## config.mk

```make
export PLATFORM = ihp-sg13g2
export DESIGN_NAME = input_debounce
export DESIGN_NICKNAME = d
export VERILOG_FILES = /design/src/rtl/input_debounce.sv
export SDC_FILE = /design/constraint.sdc
export NUM_CORES = 1
export LEC_CHECK = 0
export ABC_AREA = 1
export BUFFER_PORTS_ARGS = -buffer_cell sg13g2_buf_4
export CAP_MARGIN = 5
export CORE_AREA = 18 18 81 84
export CTS_CLUSTER_SIZE = 8
export DETAILED_ROUTE_END_ITERATION = 10
export DIE_AREA = 0 0 99 102
export PLACE_DENSITY = 0.71
export SLEW_MARGIN = 20
export SYNTH_ARGS = -nofsm -noshare
export SYNTH_HDL_FRONTEND = slang
export SYNTH_SLANG_ARGS = --single-unit
```

## constraint.sdc

```tcl
create_clock -name clk -period 1.3 [get_ports clk]
set_clock_uncertainty 0.1 [all_clocks]
set_input_delay 0.065 -clock clk [delete_from_list [all_inputs] [get_ports clk]]
set_output_delay 0.065 -clock clk [all_outputs]
set_load 0.1 [all_outputs]
```

## src/rtl/input_debounce.sv

```systemverilog
// input_debounce: synchronizes and atomically debounces the 3-bit command code for fsm.user_input
//   clk        - rising-edge clock
//   rst_n      - asynchronous active-low reset
//   raw_in     - asynchronous, possibly bouncing command lines
//   glitch_clr - synchronous clear of glitch_cnt (wins over a same-edge increment)
//   user_input - debounced command code, all bits change together
//   changed    - one-cycle strobe registered on the commit edge
//   busy       - a code differing from user_input is in flight
//   glitch_cnt - saturating count of abandoned candidates
module input_debounce #(
    parameter int DEBOUNCE_CYCLES = 4,
    parameter int CNT_W = (DEBOUNCE_CYCLES > 1) ? $clog2(DEBOUNCE_CYCLES) : 1
) (
    input  logic       clk,
    input  logic       rst_n,
    input  logic [2:0] raw_in,
    input  logic       glitch_clr,
    output logic [2:0] user_input,
    output logic       changed,
    output logic       busy,
    output logic [7:0] glitch_cnt
);
    logic [2:0]       s1, s2, cand;
    logic [CNT_W-1:0] cnt;
    logic             diff, pend, done;

    assign diff = s2 != cand;
    assign pend = cand != user_input;
    assign done = cnt == CNT_W'(DEBOUNCE_CYCLES - 1);
    assign busy = (s2 != user_input) || pend;

    always_ff @(posedge clk or negedge rst_n) begin
        if (!rst_n) begin
            s1         <= '0;
            s2         <= '0;
            cand       <= '0;
            cnt        <= '0;
            user_input <= '0;
            changed    <= 1'b0;
            glitch_cnt <= '0;
        end else begin
            s1      <= raw_in;
            s2      <= s1;
            changed <= 1'b0;
            // A new synchronized code always restarts qualification; the whole
            // vector is the candidate, so no partial code can ever commit.
            if (diff) begin
                cand <= s2;
                cnt  <= '0;
            end else if (pend) begin
                if (done) begin
                    user_input <= cand;
                    cnt        <= '0;
                    changed    <= 1'b1;
                end else begin
                    cnt <= cnt + CNT_W'(1);
                end
            end else begin
                cnt <= '0;
            end
            // Only candidates that would have changed the output count as glitches.
            if (glitch_clr)
                glitch_cnt <= '0;
            else if (diff && pend && glitch_cnt != 8'hff)
                glitch_cnt <= glitch_cnt + 8'd1;
        end
    end
endmodule

```

-- Word-level counts from Yosys, hierarchy flattened
Cells that the tools add are included.
- flip-flop bits (word level): 23
- input bits: 6
- $add $sub $neg: 2
- eq/ne operators: 5
- muxes and demuxes: 8
- bitwise operators: 1
- reductions and logical operators: 5
- operator list (cell ; count):
    $mux W8 ; 2
    $ne A3 B3 Y1 ; 3
    $add A8 B1 Y8 const B ; 1
    $ne A8 B8 Y1 const B ; 1
    $mux W2 ; 3
    $mux W1 ; 3
    $reduce_and A3 Y1 ; 1
    $add A2 B1 Y2 const B ; 1
    $eq A2 B2 Y1 const B ; 1
    $logic_and A1 B1 Y1 ; 2
    $reduce_bool A2 Y1 ; 1
    $logic_or A1 B1 Y1 ; 1
    $not A1 Y1 ; 1

-- Longest topological paths before layout
Gate-level depths: netlist of run 1.
- word-level depth: 5
- gate-level depth with buffers: 8

-- Worst setup path before layout of run 1
OpenSTA, ideal clock, no wires.
- kind: flip-flop to output port
- from: register user_input[1]
- to: output busy
- data arrival time: 1.676 ns
- data required time: 1.135 ns
- setup slack: -0.541 ns
- cell stages (with the launch flop): 5
- path buffers: 0
- cells stage by stage: dfrbpq_1 -> xnor2_1 -> nand2_1 -> nor2b_1 -> nand4_1
- longest elaborated chain between the ends: 2
- elaborated cells on any way between the ends: 3
- RTL lines (item ; line ; source):
    from (decl) ; 18 ; output logic [2:0] user_input,
    from (signal assigned) ; 52 ; user_input <= cand;
    $ne A3 B3 Y1, on equally long branches ; 30, 28 ;
    $logic_or A1 B1 Y1 * ; 30 ; assign busy = (s2 != user_input) || pend;
    to (decl) ; 20 ; output logic busy,
Mark *: on every way between the ends. The rest lies on a longest branch, timed or not.

-- Worst setup path after layout of run 1
- from: register glitch_cnt[0]
- to: register glitch_cnt[1]
- longest elaborated chain between the ends: 3
- elaborated cells on any way between the ends: 6
- RTL lines (item ; line ; source):
    from (decl) ; 21 ; output logic [7:0] glitch_cnt
    from (signal assigned) ; 65 ; glitch_cnt <= glitch_cnt + 8'd1;
    $add A8 B1 Y8 or $ne A8 B8 Y1 (tied branches) ; 65, 64 ;
    $mux W8 or $logic_and A1 B1 Y1 (tied branches) ; 64 ; else if (diff && pend && glitch_cnt != 8'hff)
    $mux W8 or $reduce_bool A2 Y1 (tied branches) ; n/a ;
Several ways; a longest one is shown, not always the timed one. The select of a mux whose other input is x is not followed.
A chain may end at the register's enable or synchronous reset.

==> Implementation_results.wiki, run 1 <==
{| class="wikitable"
! Metric !! Value
|-
| RSZ-0062 raised after global routing || yes
|-
| Final routed wire length divided by cell count || 19.32 microns
|-
| Source-to-sink clock delay at the later pin of the worst-skew pair || 0.19 ns
|-
| Worst path cell trace || nand3_1, nor3_2, nand4_1, nand2_2, nand2_2, nand2_1, nand2_1
|-
| Min Tclk post-route || 1.210 ns
|-
| Portion of total power attributed to the clock network || 0.174
|-
| WL Metal3 || 1112 microns
|-
| Critical R2R Launch || glitch_cnt[0]$_DFFE_PN0P_
|-
| Count of TritonRoute iterations in the first routing pass || 4
|-
| Critical hold path startpoint || s1[0]$_DFF_PN0_
|-
| Clock-pin slew on the worst setup and hold paths || 0.06 ns
|-
| Slew Viols, Final || 0
|-
| Diodes inserted || 0
|-
| Path depth of the worst reg2reg path || 7
|-
| Worst relative slew slack || 0.9263
|-
| Detailed placement HPWL || 2149 microns
|-
| Wire length reported by the detailed router || 2782 microns
|-
| Proportion of power drawn by flip-flops and latches || 0.725
|-
| Register bit count reported by yosys || 23
|-
| Flop-to-flop setup slack || 0.09 ns
|-
| CP top delay family || simple AND/OR/NAND/NOR gates
|-
| Maximum root-to-sink buffer count || 2
|-
| Tightest hold margin || 0.1010 ns
|-
| Cell total after placement || 130
|-
| Initial core utilization || 0.4656
|-
| Floorplan Core Area || 4010 sq um
|-
| Static power due to leakage || 120.4 nW
|-
| Crit-path max cell delay || 0.23 ns
|-
| Cell area after technology mapping || 1867 sq um
|-
| GPL Wtd Cong || 0.4707
|-
| Die X-Extent || 99 microns
|-
| Average cell area after synthesis || 16.97 sq um
|-
| Overall via count from detail_route || 770
|-
| Critical path class || flip-flop to flip-flop
|-
| Number of nets in the finished design || 149
|-
| Peak ir drop on the vdd network || 5.498 mV
|-
| Floorplan row count || 17
|-
| Net Count, Synth || 116
|-
| Pin count of the biggest net entering global routing || 9
|-
| Hold violation total from the final report || 0
|-
| Worst hold path stage count || 0
|-
| Post-synth top area share || 0.6035
|-
| Logic gate share of total power || 0.101
|-
| Crit path buf inv count || 0
|-
| DRC viols || 0
|-
| Complex-gate fraction of the synthesized area || 0.02430
|-
| Status || complete, no violations
|-
| CP endpoint kind || flip-flop
|-
| Largest cells by area after synthesis || dfrbpq_1, nand2_1, xnor2_1
|-
| Vias per cell || 5.347
|-
| Dominant cell type by area after synthesis || dfrbpq_1
|-
| Power density cells || 590.2 nW/um^2
|-
| Clock root buffer master || buf_2
|-
| Largest fanout on the critical path || 7
|-
| Fraction of final layout cells with drive strength greater than 1 || 0.2639
|-
| Height of the die || 102 microns
|-
| # IOs || 19
|-
| Non-Filler Instances || 144
|-
| Routed length on Metal4 || 23 microns
|-
| Die area || 10,100 sq um
|-
| Cell types with the highest counts after synthesis || dfrbpq_1, nand2_1, inv_1
|-
| Initial antenna violation count || 0
|-
| Fraction of power spent switching nets || 0.1810
|-
| Power spent charging and discharging nets || 0.2481 mW
|-
| Antenna violation net count after detailed routing || 0
|-
| Most used standard cell by instance count after synthesis || dfrbpq_1
|-
| Share of cell area taken by muxes after synthesis || 0
|-
| Global route total overflow || 0
|-
| Worst-Margin Slew || 0.1847 ns
|-
| Hold worst-path end || s2[0]$_DFF_PN0_
|-
| Basic-gate share of the synthesized area counting and, or, nand and nor cells || 0.2459
|-
| Worst R2R End || glitch_cnt[1]$_DFFE_PN0P_
|-
| Startpoint types || flip-flop
|-
| Via count of the first global-routing pass || 792
|-
| Violation count after the first detailed-route iteration || 24
|-
| First-pass GRT wire length || 4687 microns
|-
| Slowest cell on the critical path || dfrbpq_2
|-
| Setup WS post-layout || 0.09028 ns
|-
| Worst endpoint required time || 1.28 ns
|-
| Class of the tightest hold or removal check || flip-flop to flip-flop
|-
| Number of logic stages on the critical path including buffering || 7
|-
| Number of inserted filler cells in the final layout || 212
|-
| Sum of routed wire segments on Metal2 || 1647 microns
|-
| Internal power component || 1.123 mW
|-
| Well Taps || 0
|-
| Count of max-cap constraint violations || 0
|-
| Startpoint of the most critical setup path || glitch_cnt[0]$_DFFE_PN0P_
|-
| Number of setup violations in the final report || 0
|-
| Cells after synthesis || 110
|-
| Maximum operating frequency || 826.6 MHz
|-
| I/O Buffers || 18
|-
| Arrival time at the worst endpoint || 1.19 ns
|-
| Count of H-tree levels built during CTS || 2
|-
| Area growth from synthesis to layout || 24.39%
|-
| Xor-xnor portion of the synthesized cell area || 0.06997
|-
| Clock tree from TritonCTS || built
|-
| Count of distinct cell types in the synthesized netlist || 16
|-
| GRT Resource Usage Total || 0.04276
|-
| Num Clock Sinks || 23
|-
| Pins over their fanout limit || 0
|-
| Number of buffers created by CTS || 5
|-
| Minimum setup slack after placement || 0.09074 ns
|-
| Yosys Warn Count || 1
|-
| Fin crit share || 0.9306
|-
| Sequential cell area fraction in the yosys report || 0.6035
|-
| Dominant combinational cell family by area after synthesis || simple AND/OR/NAND/NOR gates
|-
| Predominant post-synthesis flop cell || dfrbpq_1
|}
## power groups by stage
stage	clock network [mW]	registers, mW	logic [mW]
final	0.239	0.994	0.138
after global routing	0.279	0.994	0.148
after CTS	0.248	0.993	0.137
after detailed placement	0	1.01	0.127
after global placement	0	1.01	0.124
after floorplan	0	1.05	0.0399
## flip-flops by register name, summed over array words and instances, names as in the netlist
register,cells
cand,3
glitch_cnt,8
user_input,3
changed,1
cnt,2
s2,3
s1,3
## cell usage in the layout (no fill, tap or decap), types with 2 or more instances in the layout
master,netlist,final
a21oi_1,2,2
nor2_1,10,9
nand3_1,9,9
dfrbpq_2,0,8
dfrbpq_1,23,15
buf_4,0,18
inv_1,14,15
xor2_1,3,3
dlygate4sd3_1,0,5
nand2_2,2,3
buf_1,3,8
nor3_1,7,7
nand4_1,3,3
xnor2_1,6,6
nand2_1,21,20
o21ai_1,3,3
buf_2,0,5
## cell type report
| cell class | instances | area, sq um | share of cell area |
|---|---|---|---|
| Clock inverter | 1 | 5.443 | 0.002344 |
| Clock buffer | 7 | 59.88 | 0.02578 |
| Sequential cell | 23 | 1141 | 0.4914 |
| Multi-Input combinational cell | 69 | 645.9 | 0.2781 |
| Inverter | 15 | 83.46 | 0.03594 |
| Timing Repair Buffer | 29 | 386.5 | 0.1664 |
## per-stage QoR
stage | util | instance area (sq um) | power, mW | setup TNS (ns)
after floorplan | - | 1882 | 1.091 | -0.3683
after global placement | 0.5380 | 2157 | 1.134 | 0
after detailed placement | 0.5380 | 2157 | 1.138 | 0
after CTS | 0.5747 | 2304 | 1.378 | 0
after global routing | 0.5792 | 2322 | 1.421 | -0.01300
final | 0.5792 | 2322 | 1.371 | 0
## worst max-delay path by stage
stage	slack (ns)	endpoint
after detailed placement	0.09	glitch_cnt[1]$_DFFE_PN0P_
after global placement	0.16	user_input[2]$_DFFE_PN0P_
after global routing	-0.01	glitch_cnt[1]$_DFFE_PN0P_
after floorplan	-0.36	busy
final	0.09	glitch_cnt[1]$_DFFE_PN0P_
after CTS	0.06	glitch_cnt[1]$_DFFE_PN0P_
## timing repair
| action | 4_1_cts | 5_1_grt |
|---|---|---|
| endpoints found under the hold margin | 10 | 0 |
| setup buffers | 0 | 1 |
| gates resized for setup | 0 | 3 |
| endpoints found under the setup margin | 0 | 7 |
| hold buffers | 5 | 0 |
## logic make-up after synthesis
group / Yosys count
simple gates: 55
xor+xnor: 9
buf+inv: 18
compound gates: 5
flops: 23
## metal layers
layer,part of all wire,global-route usage,up-vias
Metal3,0.40,0.06466,6
Metal5,0,0,-
Metal1,-,-,432
Metal2,0.59,0.1110,332
Metal4,0.0083,0,0
Power figures use the tool's default switching activity.
==> inputs of run 2 (changes only) <==
- clock period: 1.3 -> 1.4 ns (I/O delays scaled with it)
==> Implementation_results.wiki, run 2 (synthesis results as in run 1) <==
{| class="wikitable"
! Metric !! Value
|-
| Num Clock Sinks || 23 (unchanged)
|-
| Fin crit share || 0.9062 (-0.02437)
|-
| Clock-pin slew on the worst setup and hold paths || 0.07 ns (about the same)
|-
| Initial antenna violation count || 0 (unchanged)
|-
| Critical hold path startpoint || s1[0]$_DFF_PN0_
|-
| Worst R2R End || glitch_cnt[4]$_DFFE_PN0P_
|-
| Floorplan Core Area || 4010 sq um (unchanged)
|-
| Slew Viols, Final || 0 (unchanged)
|-
| Class of the tightest hold or removal check || flip-flop to flip-flop
|-
| Status || complete, no violations
|-
| Initial core utilization || 0.4656 (unchanged)
|-
| Hold violation total from the final report || 0 (unchanged)
|-
| Count of max-cap constraint violations || 0 (unchanged)
|-
| WL Metal3 || 1157 microns (+4.0%)
|-
| Power, Total || 1.264 mW (-7.8%)
|-
| Via count of the first global-routing pass || 828 (+4.5%)
|-
| Path depth of the worst reg2reg path || 7 (unchanged)
|-
| Startpoint types || flip-flop
|-
| Clock root buffer master || buf_2
|-
| Worst endpoint required time || 1.38 ns (+0.10 ns)
|-
| Wire length reported by the detailed router || 2713 microns (-2.5%)
|-
| Number of logic stages on the critical path including buffering || 7 (unchanged)
|-
| Global route total overflow || 0 (unchanged)
|-
| Peak ir drop on the vdd network || 4.922 mV (-10%)
|-
| Worst relative slew slack || 0.9136 (-0.01272)
|-
| I/O Buffers || 18 (unchanged)
|-
| Critical Path Sink || glitch_cnt[4]$_DFFE_PN0P_
|-
| Die area || 10,100 sq um (unchanged)
|-
| GPL Wtd Cong || 0.4599 (-2.3%)
|-
| Diodes inserted || 0 (unchanged)
|-
| Crit path buf inv count || 0 (unchanged)
|-
| Most common cell after layout, fill and taps aside || nand2_1
|-
| Clock tree from TritonCTS || built
|-
| RSZ-0062 raised after global routing || no
|-
| Largest fanout on the critical path || 7 (unchanged)
|-
| Number of inserted filler cells in the final layout || 212 (unchanged)
|-
| Number of setup violations in the final report || 0 (unchanged)
|-
| CP top delay family || simple AND/OR/NAND/NOR gates
|-
| Critical R2R Launch || glitch_cnt[0]$_DFFE_PN0P_
|-
| Count of H-tree levels built during CTS || 2 (unchanged)
|-
| FF/Latch Area || 1138 sq um (-0.32%)
|-
| Biggest register || glitch_cnt
|-
| Arrival time at the worst endpoint || 1.25 ns (+0.06 ns)
|-
| Maximum operating frequency || 788.2 MHz (-4.6%)
|-
| Sum of routed wire segments on Metal2 || 1509 microns (-8.4%)
|-
| First-pass GRT wire length || 4622 microns (-1.4%)
|-
| Pins over their fanout limit || 0 (unchanged)
|-
| Worst path cell trace || nand3_1, nor3_2, nand4_1, nand2_2, nand2_2, nand2_1, nand2_1
|-
| # IOs || 19 (unchanged)
|-
| Startpoint of the most critical setup path || glitch_cnt[0]$_DFFE_PN0P_
|-
| Min Tclk post-route || 1.269 ns (+0.05893 ns)
|-
| Well Taps || 0 (unchanged)
|-
| Vias per cell || 5.322 (-0.47%)
|-
| Number of gates given a new drive strength after cts || 0 (unchanged)
|-
| Antenna violation net count after detailed routing || 0 (unchanged)
|-
| Post-placement cell area || 2146 sq um (-0.50%)
|-
| Flop-to-flop setup slack || 0.13 ns (+0.04 ns)
|-
| Slowest cell on the critical path || dfrbpq_2
|-
| Violation count after the first detailed-route iteration || 22 (-8.3%)
|-
| Source-to-sink clock delay at the later pin of the worst-skew pair || 0.19 ns (about the same)
|-
| Detailed placement HPWL || 2045 microns (-4.8%)
|-
| Overall via count from detail_route || 777 (+0.91%)
|-
| Maximum root-to-sink buffer count || 2 (unchanged)
|-
| Flip-flop count of the largest register after layout || 8 (unchanged)
|-
| Static power due to leakage || 119.5 nW (-0.79%)
|-
| Area growth from synthesis to layout || 24.39% (unchanged)
|-
| Pin count of the biggest net entering global routing || 9 (unchanged)
|-
| Floorplan row count || 17 (unchanged)
|-
| Height of the die || 102 microns (unchanged)
|-
| Routed length on Metal4 || 45 microns (+96%)
|-
| Die X-Extent || 99 microns (unchanged)
|-
| Worst-Margin Slew || 0.2166 ns (+0.03189 ns)
|-
| Final routed wire length divided by cell count || 18.58 microns (-3.8%)
|-
| DRC viols || 0 (unchanged)
|-
| Power density cells || 544.2 nW/um^2 (-7.8%)
|-
| Tightest hold margin || 0.1025 ns (+0.001574 ns)
|-
| Fraction of final layout cells with drive strength greater than 1 || 0.2260 (-0.03786)
|-
| Count of TritonRoute iterations in the first routing pass || 4 (unchanged)
|-
| CP endpoint kind || flip-flop
|-
| Most used cells in the layout excluding fill and tap cells || nand2_1, buf_4, dfrbpq_1
|-
| Critical path class || flip-flop to flip-flop
|-
| Number of buffers created by CTS || 5 (unchanged)
|-
| Post-route cell area || 2322 sq um (unchanged)
|-
| Number of nets in the finished design || 152 (+2.0%)
|-
| GRT Resource Usage Total || 0.04255 (-0.0002086)
|-
| Footprint of the multi-input gates || 635.0 sq um (-1.7%)
|-
| Crit-path max cell delay || 0.23 ns (about the same)
|}
==> run 2: final cells by class <==
class,count,share of cell area
Clock inverter,1,0.002344
Multi-Input combinational cell,69,0.2734
Clock buffer,6,0.02266
Sequential cell,23,0.4898
Inverter,15,0.03594
Timing Repair Buffer,32,0.1758
==> run 2: what timing repair did <==
item	in CTS	in global routing
hold buffers	5	0
endpoints found under the hold margin	8	0
setup buffers	0	5
setup endpoints to repair	0	5
==> run 2: routing by layer <==
metal	up-vias	global-route usage	share of wire
Metal5	-	0	0
Metal4	0	0	0.017
Metal3	6	0.07209	0.43
Metal2	332	0.1006	0.56
Metal1	439	-	-
==> run 2: per-stage QoR <==
stage	utilization	setup WS (ns)	cells	TNS (ns)
2_1_floorplan	-	-0.2604	110	-0.2604
3_3_place_gp	0.5353	0.2027	129	0
3_5_place_dp	0.5353	0.1457	129	0
4_1_cts	0.5701	0.1119	141	0
5_1_grt	0.5792	0.01171	146	0
6_report	0.5792	0.1313	146	0
==> run 2: worst min path at each step <==
stage	end	depth (start not counted)
after floorplan	s1[0]$_DFF_PN0_	0
after global placement	s1[0]$_DFF_PN0_	1
after detailed placement	s1[2]$_DFF_PN0_	1
after CTS	s2[1]$_DFF_PN0_	0
after global routing	s2[2]$_DFF_PN0_	0
final	s2[0]$_DFF_PN0_	0
==> run 2: report_power, final <==
| group | switching, mW | internal, mW |
|---|---|---|
| Sequential | 0.0158 | 0.906 |
| Combinational | 0.0791 | 0.0454 |
| Clock | 0.136 | 0.0817 |
| Total | 0.231 | 1.03 |
